==> config.mk <==
export PLATFORM = asap7
export DESIGN_NAME = ext_interrupt_ctrl_flat
export DESIGN_NICKNAME = d
export VERILOG_FILES = /design/src/rtl/ext_interrupt_ctrl_if.sv /design/src/rtl/ext_interrupt_ctrl.sv /design/src/flat_wrapper.sv
export SDC_FILE = /design/constraint.sdc
export NUM_CORES = 1
export LEC_CHECK = 0
export ABC_AREA = 1
export BUFFER_PORTS_ARGS = -buffer_cell BUFx2_ASAP7_75t_R
export CAP_MARGIN = 20
export CORE_ASPECT_RATIO = 0.8
export CORE_MARGIN = 2
export CORE_UTILIZATION = 42
export CORNER = TC
export CTS_BUF_LIST = BUFx8_ASAP7_75t_R
export DETAILED_ROUTE_END_ITERATION = 10
export HOLD_SLACK_MARGIN = 8.0
export PLACE_DENSITY_LB_ADDON = 0.2
export SLEW_MARGIN = 30
export SYNTH_ARGS = -nofsm -noshare
export SYNTH_HDL_FRONTEND = slang
export SYNTH_SLANG_ARGS = --single-unit
export TNS_END_PERCENT = 1
==> constraint.sdc <==
# times in ps, capacitances in fF
create_clock -name Sys_Clock -period 240 [get_ports Sys_Clock]
set_input_delay 12 -clock Sys_Clock [delete_from_list [all_inputs] [get_ports Sys_Clock]]
set_output_delay 12 -clock Sys_Clock [all_outputs]
set_load 10 [all_outputs]
==> src/rtl/ext_interrupt_ctrl_if.sv <==
// Core-facing bus of the external interrupt controller: the IO_* register port
// and the EIC_IntReq/EIC_IntId/EIC_IntAck handshake.
interface ext_interrupt_ctrl_if;
    logic        IO_EnR;
    logic        IO_EnW;
    logic [29:0] IO_Address;
    logic [31:0] IO_DataW;
    logic [31:0] IO_DataR;
    logic        EIC_IntReq;
    logic        EIC_IntId;
    logic        EIC_IntAck;

    modport master (
        output IO_EnR, IO_EnW, IO_Address, IO_DataW, EIC_IntAck,
        input  IO_DataR, EIC_IntReq, EIC_IntId
    );

    modport slave (
        input  IO_EnR, IO_EnW, IO_Address, IO_DataW, EIC_IntAck,
        output IO_DataR, EIC_IntReq, EIC_IntId
    );
endinterface

==> src/rtl/ext_interrupt_ctrl.sv <==
// External interrupt controller: synchronizes two IRQ lines into pending bits and
// hands the highest-priority unmasked source to the core with a held request.
module ext_interrupt_ctrl #(
    parameter logic [29:0] BASE_ADDR   = 30'h0000_0040,
    parameter int          SYNC_STAGES = 2,
    parameter int          GAP_CYCLES  = 1
) (
    input  logic                  Sys_Clock,
    input  logic                  Sys_Reset,
    input  logic [1:0]            Irq_In,
    ext_interrupt_ctrl_if.slave   bus
);

    typedef enum logic [1:0] {IDLE = 2'd0, REQ = 2'd1, GAP = 2'd2} eicState_t;

    logic [1:0]  syncPipe [SYNC_STAGES];
    logic [1:0]  syncVal, syncD, edgeSeen;
    logic [1:0]  pendReg, pendNext, maskReg, modeReg, eligible, w1c, ackClr;
    logic [31:0] dataRReg, readValue;
    logic [29:0] addrOffset;
    logic        regHit, readHit, writeHit;
    eicState_t   state, stateNext;
    logic        reqReg, reqNext, idReg, idNext, lastId, lastIdNext;
    logic [2:0]  gapCnt, gapNext;
    logic        unusedDataW;

    assign syncVal     = syncPipe[SYNC_STAGES-1];
    assign edgeSeen    = syncVal & ~syncD;
    assign eligible    = pendReg & ~maskReg;
    assign unusedDataW = ^bus.IO_DataW[31:2];

    assign bus.IO_DataR   = dataRReg;
    assign bus.EIC_IntReq = reqReg;
    assign bus.EIC_IntId  = idReg;

    // Address decode, read mux and W1C mask for the four-word register window.
    always_comb begin
        addrOffset = bus.IO_Address - BASE_ADDR;
        regHit     = (bus.IO_Address >= BASE_ADDR) && (addrOffset[29:2] == 28'd0);
        readHit    = bus.IO_EnR && regHit;
        writeHit   = bus.IO_EnW && regHit;
        readValue  = 32'd0;
        case (addrOffset[1:0])
            2'd0:    readValue = {30'd0, pendReg};
            2'd1:    readValue = {30'd0, maskReg};
            2'd2:    readValue = {30'd0, modeReg};
            2'd3:    readValue = {28'd0, (state == GAP), lastId, idReg, reqReg};
            default: readValue = 32'd0;
        endcase
        if (writeHit && (addrOffset[1:0] == 2'd0)) begin
            w1c = bus.IO_DataW[1:0];
        end else begin
            w1c = 2'b00;
        end
    end

    // Request FSM: arbitrate in IDLE, hold in REQ until ack, idle out the gap.
    always_comb begin
        stateNext  = state;
        reqNext    = reqReg;
        idNext     = idReg;
        lastIdNext = lastId;
        gapNext    = gapCnt;
        ackClr     = 2'b00;
        case (state)
            IDLE: begin
                if (eligible != 2'b00) begin
                    stateNext = REQ;
                    reqNext   = 1'b1;
                    idNext    = ~eligible[0];
                end else begin
                    stateNext = IDLE;
                end
            end
            REQ: begin
                if (bus.EIC_IntAck) begin
                    stateNext  = GAP;
                    reqNext    = 1'b0;
                    lastIdNext = idReg;
                    gapNext    = 3'd0;
                    ackClr     = idReg ? {modeReg[1], 1'b0} : {1'b0, modeReg[0]};
                end else begin
                    stateNext = REQ;
                end
            end
            GAP: begin
                if (gapCnt == 3'(GAP_CYCLES - 1)) begin
                    stateNext = IDLE;
                end else begin
                    gapNext = gapCnt + 3'd1;
                end
            end
            default: begin
                stateNext = IDLE;
                reqNext   = 1'b0;
            end
        endcase
    end

    // Pending update: level bits follow the input, edge bits latch; a new edge beats any clear.
    always_comb begin
        pendNext = pendReg;
        for (int i = 0; i < 2; i++) begin
            if (modeReg[i]) begin
                pendNext[i] = (pendReg[i] & ~w1c[i] & ~ackClr[i]) | edgeSeen[i];
            end else begin
                pendNext[i] = syncVal[i];
            end
        end
    end

    // Input synchronizer and edge-detect flop.
    always_ff @(posedge Sys_Clock) begin
        if (Sys_Reset) begin
            for (int k = 0; k < SYNC_STAGES; k++) syncPipe[k] <= 2'b00;
            syncD <= 2'b00;
        end else begin
            syncPipe[0] <= Irq_In;
            for (int k = 1; k < SYNC_STAGES; k++) syncPipe[k] <= syncPipe[k-1];
            syncD <= syncVal;
        end
    end

    // Register file and registered read data.
    always_ff @(posedge Sys_Clock) begin
        if (Sys_Reset) begin
            pendReg  <= 2'b00;
            maskReg  <= 2'b11;
            modeReg  <= 2'b00;
            dataRReg <= 32'd0;
        end else begin
            pendReg <= pendNext;
            if (writeHit && (addrOffset[1:0] == 2'd1)) maskReg <= bus.IO_DataW[1:0];
            if (writeHit && (addrOffset[1:0] == 2'd2)) modeReg <= bus.IO_DataW[1:0];
            if (readHit) dataRReg <= readValue;
        end
    end

    // FSM state and registered handshake outputs.
    always_ff @(posedge Sys_Clock) begin
        if (Sys_Reset) begin
            state  <= IDLE;
            reqReg <= 1'b0;
            idReg  <= 1'b0;
            lastId <= 1'b0;
            gapCnt <= 3'd0;
        end else begin
            state  <= stateNext;
            reqReg <= reqNext;
            idReg  <= idNext;
            lastId <= lastIdNext;
            gapCnt <= gapNext;
        end
    end

endmodule

==> src/flat_wrapper.sv <==
// flat-port wrapper written by rule: the top's interface ports become plain ports
module ext_interrupt_ctrl_flat 
#(
    parameter logic [29:0] BASE_ADDR   = 30'h0000_0040,
    parameter int          SYNC_STAGES = 2,
    parameter int          GAP_CYCLES  = 1
)
  (Sys_Clock, Sys_Reset, Irq_In, bus_IO_EnR, bus_IO_EnW, bus_IO_Address, bus_IO_DataW, bus_EIC_IntAck, bus_IO_DataR, bus_EIC_IntReq, bus_EIC_IntId);
  ext_interrupt_ctrl_if bus_i ();
  input  logic Sys_Clock;
  input  logic Sys_Reset;
  input  logic [1:0] Irq_In;
  input wire logic [$bits(bus_i.IO_EnR)-1:0] bus_IO_EnR;
  input wire logic [$bits(bus_i.IO_EnW)-1:0] bus_IO_EnW;
  input wire logic [$bits(bus_i.IO_Address)-1:0] bus_IO_Address;
  input wire logic [$bits(bus_i.IO_DataW)-1:0] bus_IO_DataW;
  input wire logic [$bits(bus_i.EIC_IntAck)-1:0] bus_EIC_IntAck;
  output wire logic [$bits(bus_i.IO_DataR)-1:0] bus_IO_DataR;
  output wire logic [$bits(bus_i.EIC_IntReq)-1:0] bus_EIC_IntReq;
  output wire logic [$bits(bus_i.EIC_IntId)-1:0] bus_EIC_IntId;
  assign bus_i.IO_EnR = bus_IO_EnR;
  assign bus_i.IO_EnW = bus_IO_EnW;
  assign bus_i.IO_Address = bus_IO_Address;
  assign bus_i.IO_DataW = bus_IO_DataW;
  assign bus_i.EIC_IntAck = bus_EIC_IntAck;
  assign bus_IO_DataR = bus_i.IO_DataR;
  assign bus_EIC_IntReq = bus_i.EIC_IntReq;
  assign bus_EIC_IntId = bus_i.EIC_IntId;
  ext_interrupt_ctrl #(.BASE_ADDR(BASE_ADDR), .SYNC_STAGES(SYNC_STAGES), .GAP_CYCLES(GAP_CYCLES)) u_core (.Sys_Clock(Sys_Clock), .Sys_Reset(Sys_Reset), .Irq_In(Irq_In), .bus(bus_i));
endmodule
==> results.rst, run 1 <==
.. list-table::
   :header-rows: 1

   * - Metric
     - Value
   * - Die width
     - about 13 um
   * - M2 GRT Util
     - between 10% and 20%
   * - M3 track demand over resource
     - under 10%
   * - Final worst clock skew
     - ~2.2 ps
   * - Measured slew at the worst slew-check pin
     - about 110 ps
   * - Static power due to leakage
     - ~25 nW
   * - Global-route wire length before repair
     - roughly 800 um
   * - Switching share of power
     - roughly a third
   * - Fraction of power consumed by combinational cells
     - 26.1%
   * - Sum of net half-perimeters after detailed placement
     - between 400 and 500 um
   * - Area leader, netlist
     - DFFHQNx1
   * - Post-synth cell types
     - 25
   * - Largest net degree at the start of global routing
     - 15
   * - Worst setup timing slack at the placement stage
     - -2.30 ps
   * - Antenna viol nets, final
     - 0
   * - Hold Path Cell Cnt
     - 4
   * - Floorplan Core Area
     - 55.3 um^2
   * - Sequential Power Share
     - 43.8%
   * - Instance count on the critical path
     - 6
   * - Number of DRC markers after the initial detailed-route iteration
     - 47
   * - Area added between synthesis and finish
     - 23.6%
   * - Count of clock tree sinks
     - 24
   * - Remaining global-route overflow
     - 0
   * - Finished Cell Area
     - 30.8 um^2
   * - Run status
     - finished clean
   * - Worst IR drop on VDD
     - slightly below 3 mV
   * - Smallest setup slack after layout
     - 12.9 ps
   * - CTS buffer count
     - 3
   * - Overall track demand over capacity in global routing
     - ~4.6%
   * - Share of final-layout standard cells stronger than drive strength 1
     - between 30% and 40%
   * - RSZ-0062 raised after global routing
     - no
   * - Via count of the first global-routing pass
     - around 1600
   * - Clock Tree Buf Depth
     - 2
   * - CP Capture Type
     - flip-flop
   * - Top cells by area, synth
     - DFFHQNx1, NOR2x1, BUFx2
   * - CP startpoint kind
     - flip-flop
   * - Final worst path period share
     - a little over nine tenths
   * - Resized Gates After CTS
     - 0
   * - Critical path data required time
     - 282 ps
   * - Drt first pass iters
     - 2
   * - Reg2reg path depth
     - 6
   * - Overall power after layout
     - approximately 0.00027 W
   * - Antenna Diode Count
     - 0
   * - Height of the chip
     - approximately 11 um
   * - Root Buffer
     - BUFx8
   * - Power Density
     - 8910 nW/um^2
   * - Min Clock Period, post-route
     - roughly 230 ps
   * - Cell count after synthesis
     - roughly 220
   * - Final sum of negative setup slack
     - 0 ps
   * - Max Fclk
     - between 4000 and 5000 MHz
   * - WHS
     - about 12 ps
   * - Syn Area/Cell
     - around 0.11 um^2
   * - Post-layout net count
     - 357
   * - Simple-gate share of the synthesized area
     - 40.5%
   * - Crit-path max cell delay
     - between 60 and 70 ps
   * - Total number of vias
     - roughly 1700
   * - Clock Pin Slew Worst Setup and Hold Paths
     - about 17 ps
   * - Cell Chain, Critical Path
     - INVx1, AND3x1, INVx1, AND2x2, AO21x1, OA211x2
   * - Post-route DRC
     - 0
   * - TritonCTS clock tree
     - built
   * - Crit-path max FO
     - 3
   * - Final slew viol count
     - 0
   * - Clk Latency, worst-skew pair
     - 46 ps
   * - Synthesized-area fraction occupied by ao, oa, aoi and oai cells
     - roughly 17%
   * - NetSw
     - just over 0.00009 W
   * - Count of yosys warnings during synthesis
     - 1
   * - GR Util M4
     - under 10%
   * - Cell mode on critical path
     - INVx1
   * - Relative slew slack
     - between 60 and 70%
   * - Buffers and inverters on the worst path
     - 2
   * - Weighted congestion reported at the end of routability-driven placement
     - 0.541
   * - FF+latch count, synth
     - 24
   * - Max Cap Violations
     - 0
   * - Hold WC Path Type
     - in2reg
   * - CP arrival
     - 269 ps
   * - Critical path class
     - reg2reg
   * - Die ar.
     - between 100 and 150 um^2
   * - Top cell type's share of synthesized area
     - about 28%
   * - Final setup violation count
     - 0
   * - Most frequent cells in the layout
     - BUFx2, NOR2x1, INVx1, TIELOx1, DFFHQNx1
   * - Most common cell after layout, fill and taps aside
     - BUFx2
   * - Effective utilization at floorplan
     - 45.1%
   * - H-Tree Level Count
     - 1
   * - Standard cell with the maximum stage delay on the critical path
     - DFFHQNx1
   * - Share of the yosys chip area belonging to registers
     - about 28%
   * - Layer carrying the most global-route usage
     - M2
   * - Post-synthesis cell area
     - 24.9 um^2
   * - Number of primary I/O pins
     - roughly 100
   * - Routed length per placed instance
     - ~1.5 um
   * - Total Wirelength
     - ~510 um
   * - Internal power contribution
     - around 0.00018 W
   * - Post-synthesis xor/xnor area fraction
     - 0%
   * - Main combinational cell family by area after synthesis
     - simple AND/OR/NAND/NOR gates
   * - Vias per inst
     - 5.17
   * - I/O Buffers
     - 44
   * - # rows
     - 24
   * - Clock share of power
     - between 30% and 40%
   * - Post-synthesis share of cell area spent on full adders, half adders and majority gates
     - 0%
   * - Delay-heaviest family, CP
     - flip-flops
   * - Final-report hold violation count
     - 0
   * - Area after DPL
     - roughly 30 um^2
==> routing by layer <==
layer,vias up,wire length (um)
M1,766,-
M2,820,214
M3,107,180
M4,40,61
M5,0,50
M6,0,0
M7,-,0
==> power groups by stage <==
| stage | logic, W | registers (W) | clock network [W] |
|---|---|---|---|
| 2_1_floorplan | 0.0000574 | 0.000124 | 0 |
| 3_3_place_gp | 0.0000690 | 0.000125 | 0 |
| 3_5_place_dp | 0.0000692 | 0.000125 | 0 |
| 4_1_cts | 0.0000714 | 0.000120 | 0.0000837 |
| 5_1_grt | 0.0000749 | 0.000120 | 0.0000875 |
| 6_report | 0.0000717 | 0.000120 | 0.0000826 |
==> cells in the mapped netlist (all sizes together) <==
cell,number
NOR2,44
INV,33
BUF,30
DFFHQN,24
NAND2,24
OAI21,13
AND2,10
NAND3,7
AO21,6
OA21,6
AND3,4
AOI211,3
AOI21,3
NOR3,3
OA211,3
OR3,3
OR2,2
AO32,1
OAI22,1
OR4,1
TIELO,1
==> flip-flops by register name, indices dropped and copies added, names as in the netlist <==
| signal | flops |
|---|---|
| u_core.lastId | 1 |
| u_core.modeReg | 2 |
| u_core.bus.EIC_IntReq | 1 |
| u_core.gapCnt | 3 |
| u_core.syncD | 2 |
| u_core.state | 2 |
| u_core.syncPipe | 4 |
| u_core.maskReg | 2 |
| u_core.bus.IO_DataR | 4 |
| u_core.bus.EIC_IntId | 1 |
| u_core.pendReg | 2 |
==> timing repair <==
| action | in CTS | in global routing |
|---|---|---|
| hold endpoints to repair | 11 | 0 |
| setup buffers | 0 | 0 |
| hold buffers | 8 | 0 |
==> tightest hold or removal path: cells and delay by family <==
kind          cells  cell delay (ps)
buf+inv           2               35
simple gates      2               23
==> path summary, 6_finish.rpt <==
path / slack, ps / to / startpoint
worst max register to register: 13 / u_core.gapCnt[1] / u_core.state[0]
worst min-delay path: 12 / u_core.maskReg[1] / bus_IO_DataW[1]
worst min register to register: 49 / u_core.syncPipe[0][3] / u_core.syncPipe[0][1]
worst max-delay path: 13 / u_core.gapCnt[1] / u_core.state[0]
==> layout make-up <==
cell class                      count  area (um^2)
Fill cell                         313         24.5
Multi-Input combinational cell    134         14.2
Sequential cell                    24         7.00
Timing Repair Buffer               64         4.90
Inverter                           33         1.47
Tap cell                           48         1.40
Tie cell                           28         1.22
Clock buffer                        3        0.525
Clock inverter                      1       0.0729
==> cells by family after synthesis <==
logic type,count (synthesis)
and+or+nand+nor,98
DFF,24
buffers and inverters,63
other,1
AOI/OAI and AO/OA,36
==> stage by stage <==
| step | utilization [%] | cells |
|---|---|---|
| after global placement | 53.6 | 323 |
| final | 55.7 | 335 |
| after CTS | 55.7 | 335 |
| after detailed placement | 53.6 | 323 |
| after floorplan | - | 249 |
| after global routing | 55.7 | 335 |
Note: power is estimated with default switching activity, not from simulation.
==> run 2, diff against run 1 <==
clock period = 195 ps   (was 240 ps; I/O delays follow)
==> run 2 against run 1 <==
The run now ends with negative setup slack unresolved. Global-route usage up 0.078 points. First-iteration DRC count shrank 55%. Non-clock buffer count grew 23. Flip-flop and latch count is the same. Critical path type unchanged. Highest routed layer unchanged.
==> results.rst, run 2 (same netlist as run 1, synthesis figures left out) <==
.. list-table::
   :header-rows: 1

   * - Metric
     - Value
   * - Overall track demand over capacity in global routing
     - 4.63% (+0.078 points)
   * - Effective utilization at floorplan
     - 45.1% (unchanged)
   * - Total Wirelength
     - 518 um (+2.2%)
   * - Most common cell after layout, fill and taps aside
     - BUFx2
   * - Vias per inst
     - 5.13 (-0.75%)
   * - Crit-path max FO
     - 3 (unchanged)
   * - Cell Count, Final, Fillers Out
     - 358 (+6.9%)
   * - Routed length per placed instance
     - 1.45 um (-4.4%)
   * - Number of DRC markers after the initial detailed-route iteration
     - 21 (-55%)
   * - Buffers and inverters on the worst path
     - 1 (-1)
   * - Area after DPL
     - 31.3 um^2 (+5.7%)
   * - H-Tree Level Count
     - 1 (unchanged)
   * - Clk Latency, worst-skew pair
     - 46 ps (about the same)
   * - Final worst clock skew
     - 2.09 ps (-0.0687 ps)
   * - Relative slew slack
     - 81.4% (+17 points)
   * - Max Fclk
     - 4870 MHz (+11%)
   * - Final setup violation count
     - 4 (+4)
   * - Smallest setup slack after layout
     - -10.5 ps (-23.4 ps)
   * - Cell count after placement
     - 343 (+6.2%)
   * - Critical path class
     - reg2reg
   * - Share of final-layout standard cells stronger than drive strength 1
     - 41.0% (+5.1 points)
   * - Weighted congestion reported at the end of routability-driven placement
     - 0.552 (+2.0%)
   * - Largest net degree at the start of global routing
     - 14 (-1)
   * - Worst setup slack for register-to-register paths
     - -11 ps (-23 ps)
   * - Post-route DRC
     - 0 (unchanged)
   * - Final worst path period share
     - 105% (+11 points)
   * - # rows
     - 24 (unchanged)
   * - Cell mode on critical path
     - AO21x1
   * - Overall power after layout
     - 0.000356 W (+29%)
   * - Die width
     - 12.6 um (unchanged)
   * - Height of the chip
     - 10.9 um (unchanged)
   * - Static power due to leakage
     - 29.2 nW (+16%)
   * - Number of primary I/O pins
     - 103 (unchanged)
   * - Final slew viol count
     - 0 (unchanged)
   * - CP startpoint kind
     - flip-flop
   * - Sum of net half-perimeters after detailed placement
     - 467 um (+3.5%)
   * - Clock Pin Slew Worst Setup and Hold Paths
     - 17 ps (about the same)
   * - Hold WC Path Type
     - in2reg
   * - Cell Chain, Critical Path
     - INVx1, NAND2x1, AO21x1, AND2x2, AO21x1, OA211x2
   * - Standard cell with the maximum stage delay on the critical path
     - DFFHQNx1
   * - RSZ-0062 raised after global routing
     - yes
   * - CTS buffer count
     - 3 (unchanged)
   * - I/O Buffers
     - 44 (unchanged)
   * - Run status
     - finished, violations left
   * - Antenna Diode Count
     - 0 (unchanged)
   * - Measured slew at the worst slew-check pin
     - 59.6 ps (-53.5 ps)
   * - Floorplan Core Area
     - 55.3 um^2 (unchanged)
   * - CP Capture Type
     - flip-flop
   * - TritonCTS clock tree
     - built
   * - Max Cap Violations
     - 0 (unchanged)
   * - Power Density
     - 10800 nW/um^2 (+21%)
   * - Drt first pass iters
     - 4 (+2)
   * - Finished Cell Area
     - 32.9 um^2 (+6.6%)
   * - Remaining global-route overflow
     - 0 (unchanged)
   * - Die ar.
     - 137 um^2 (unchanged)
   * - Area used by multi-input combinational logic
     - 14.2 um^2 (unchanged)
   * - Crit-path max cell delay
     - 60 ps (-2 ps)
   * - Antenna viol nets, final
     - 0 (unchanged)
   * - Total number of vias
     - 1838 (+6.1%)
   * - Count of clock tree sinks
     - 24 (unchanged)
   * - Root Buffer
     - BUFx8
   * - Clock Tree Buf Depth
     - 2 (unchanged)
   * - Post-layout net count
     - 380 (+6.4%)
   * - Via count of the first global-routing pass
     - 1838 (+12%)
   * - FF/Latch Area
     - 7.00 um^2 (unchanged)
   * - WHS
     - 8.45 ps (-3.06 ps)
   * - Global-route wire length before repair
     - 849 um (+3.7%)
   * - Area added between synthesis and finish
     - 31.8%
   * - Worst IR drop on VDD
     - 3.95 mV (+35%)
   * - Most frequent cells in the layout
     - BUFx2, NOR2x1, BUFx3, INVx1, TIELOx1
   * - Failing checks
     - negative setup slack
   * - Fillers
     - 320 (+2.2%)
   * - Min Clock Period, post-route
     - 206 ps (-21.6 ps)
   * - Delay-heaviest family, CP
     - compound AO/OA/AOI/OAI gates
   * - Final-report hold violation count
     - 0 (unchanged)
   * - Critical path data required time
     - 237 ps (-44 ps)
   * - CP arrival
     - 248 ps (-21 ps)
-- run 2: final cells by class --
cell class	instances	share of cell area [%]
tie cells	28	3.73
multi-input cells	134	43.3
well taps	48	4.26
repair buffers	87	20.8
clock buffers	4	2.13
flip-flops and latches	24	21.3
inverters	33	4.53
-- run 2: timing repair --
item	in CTS	in global routing
pin swaps	3	0
hold buffers	10	0
gates resized for setup	0	1
endpoints found under the setup margin	3	7
endpoints found under the hold margin	14	0
setup buffers	1	0
-- run 2: stage by stage --
stage | util (%) | worst slack, ps | setup TNS (ps)
floorplan | - | -16.0 | -72.1
global placement | 56.7 | -40.9 | -351
detailed placement | 56.7 | -43.6 | -367
CTS | 59.4 | -9.48 | -22.9
global route | 59.4 | -16.0 | -51.3
finish | 59.4 | -10.5 | -24.7
-- run 2: tightest hold or removal path, delay by kind of cell --
kind / cells / cell delay [ps]
buffers and inverters: 2 / 34
and+or+nand+nor: 2 / 24
-- run 2: report_power, final --
group / switching, W / internal [W] / total (W) / leakage [nW]
logic: 0.0000651 / 0.0000268 / 0.0000920 / 23.0
registers: 0.000000762 / 0.000147 / 0.000148 / 5.27
clock network: 0.0000459 / 0.0000697 / 0.000116 / 0.955
-- run 2: path summary, 6_finish.rpt --
check	startpoint	to	depth (start not counted)
worst max-delay path	u_core.state[1]	u_core.gapCnt[1]	6
worst min register to register	u_core.syncPipe[0][1]	u_core.syncPipe[0][3]	1
worst min-delay path	bus_IO_DataW[0]	u_core.maskReg[0]	4
worst max register to register	u_core.state[1]	u_core.gapCnt[1]	6
-- run 2: per-layer routing --
metal  routed length [um]  GRT usage (%)  vias up
M4                     50           2.59       38
M1                      -              -      812
M6                      0              0        0
M7                      0              0        -
M2                    225           10.5      895
M5                     43           2.14        0
M3                    199           7.61       93
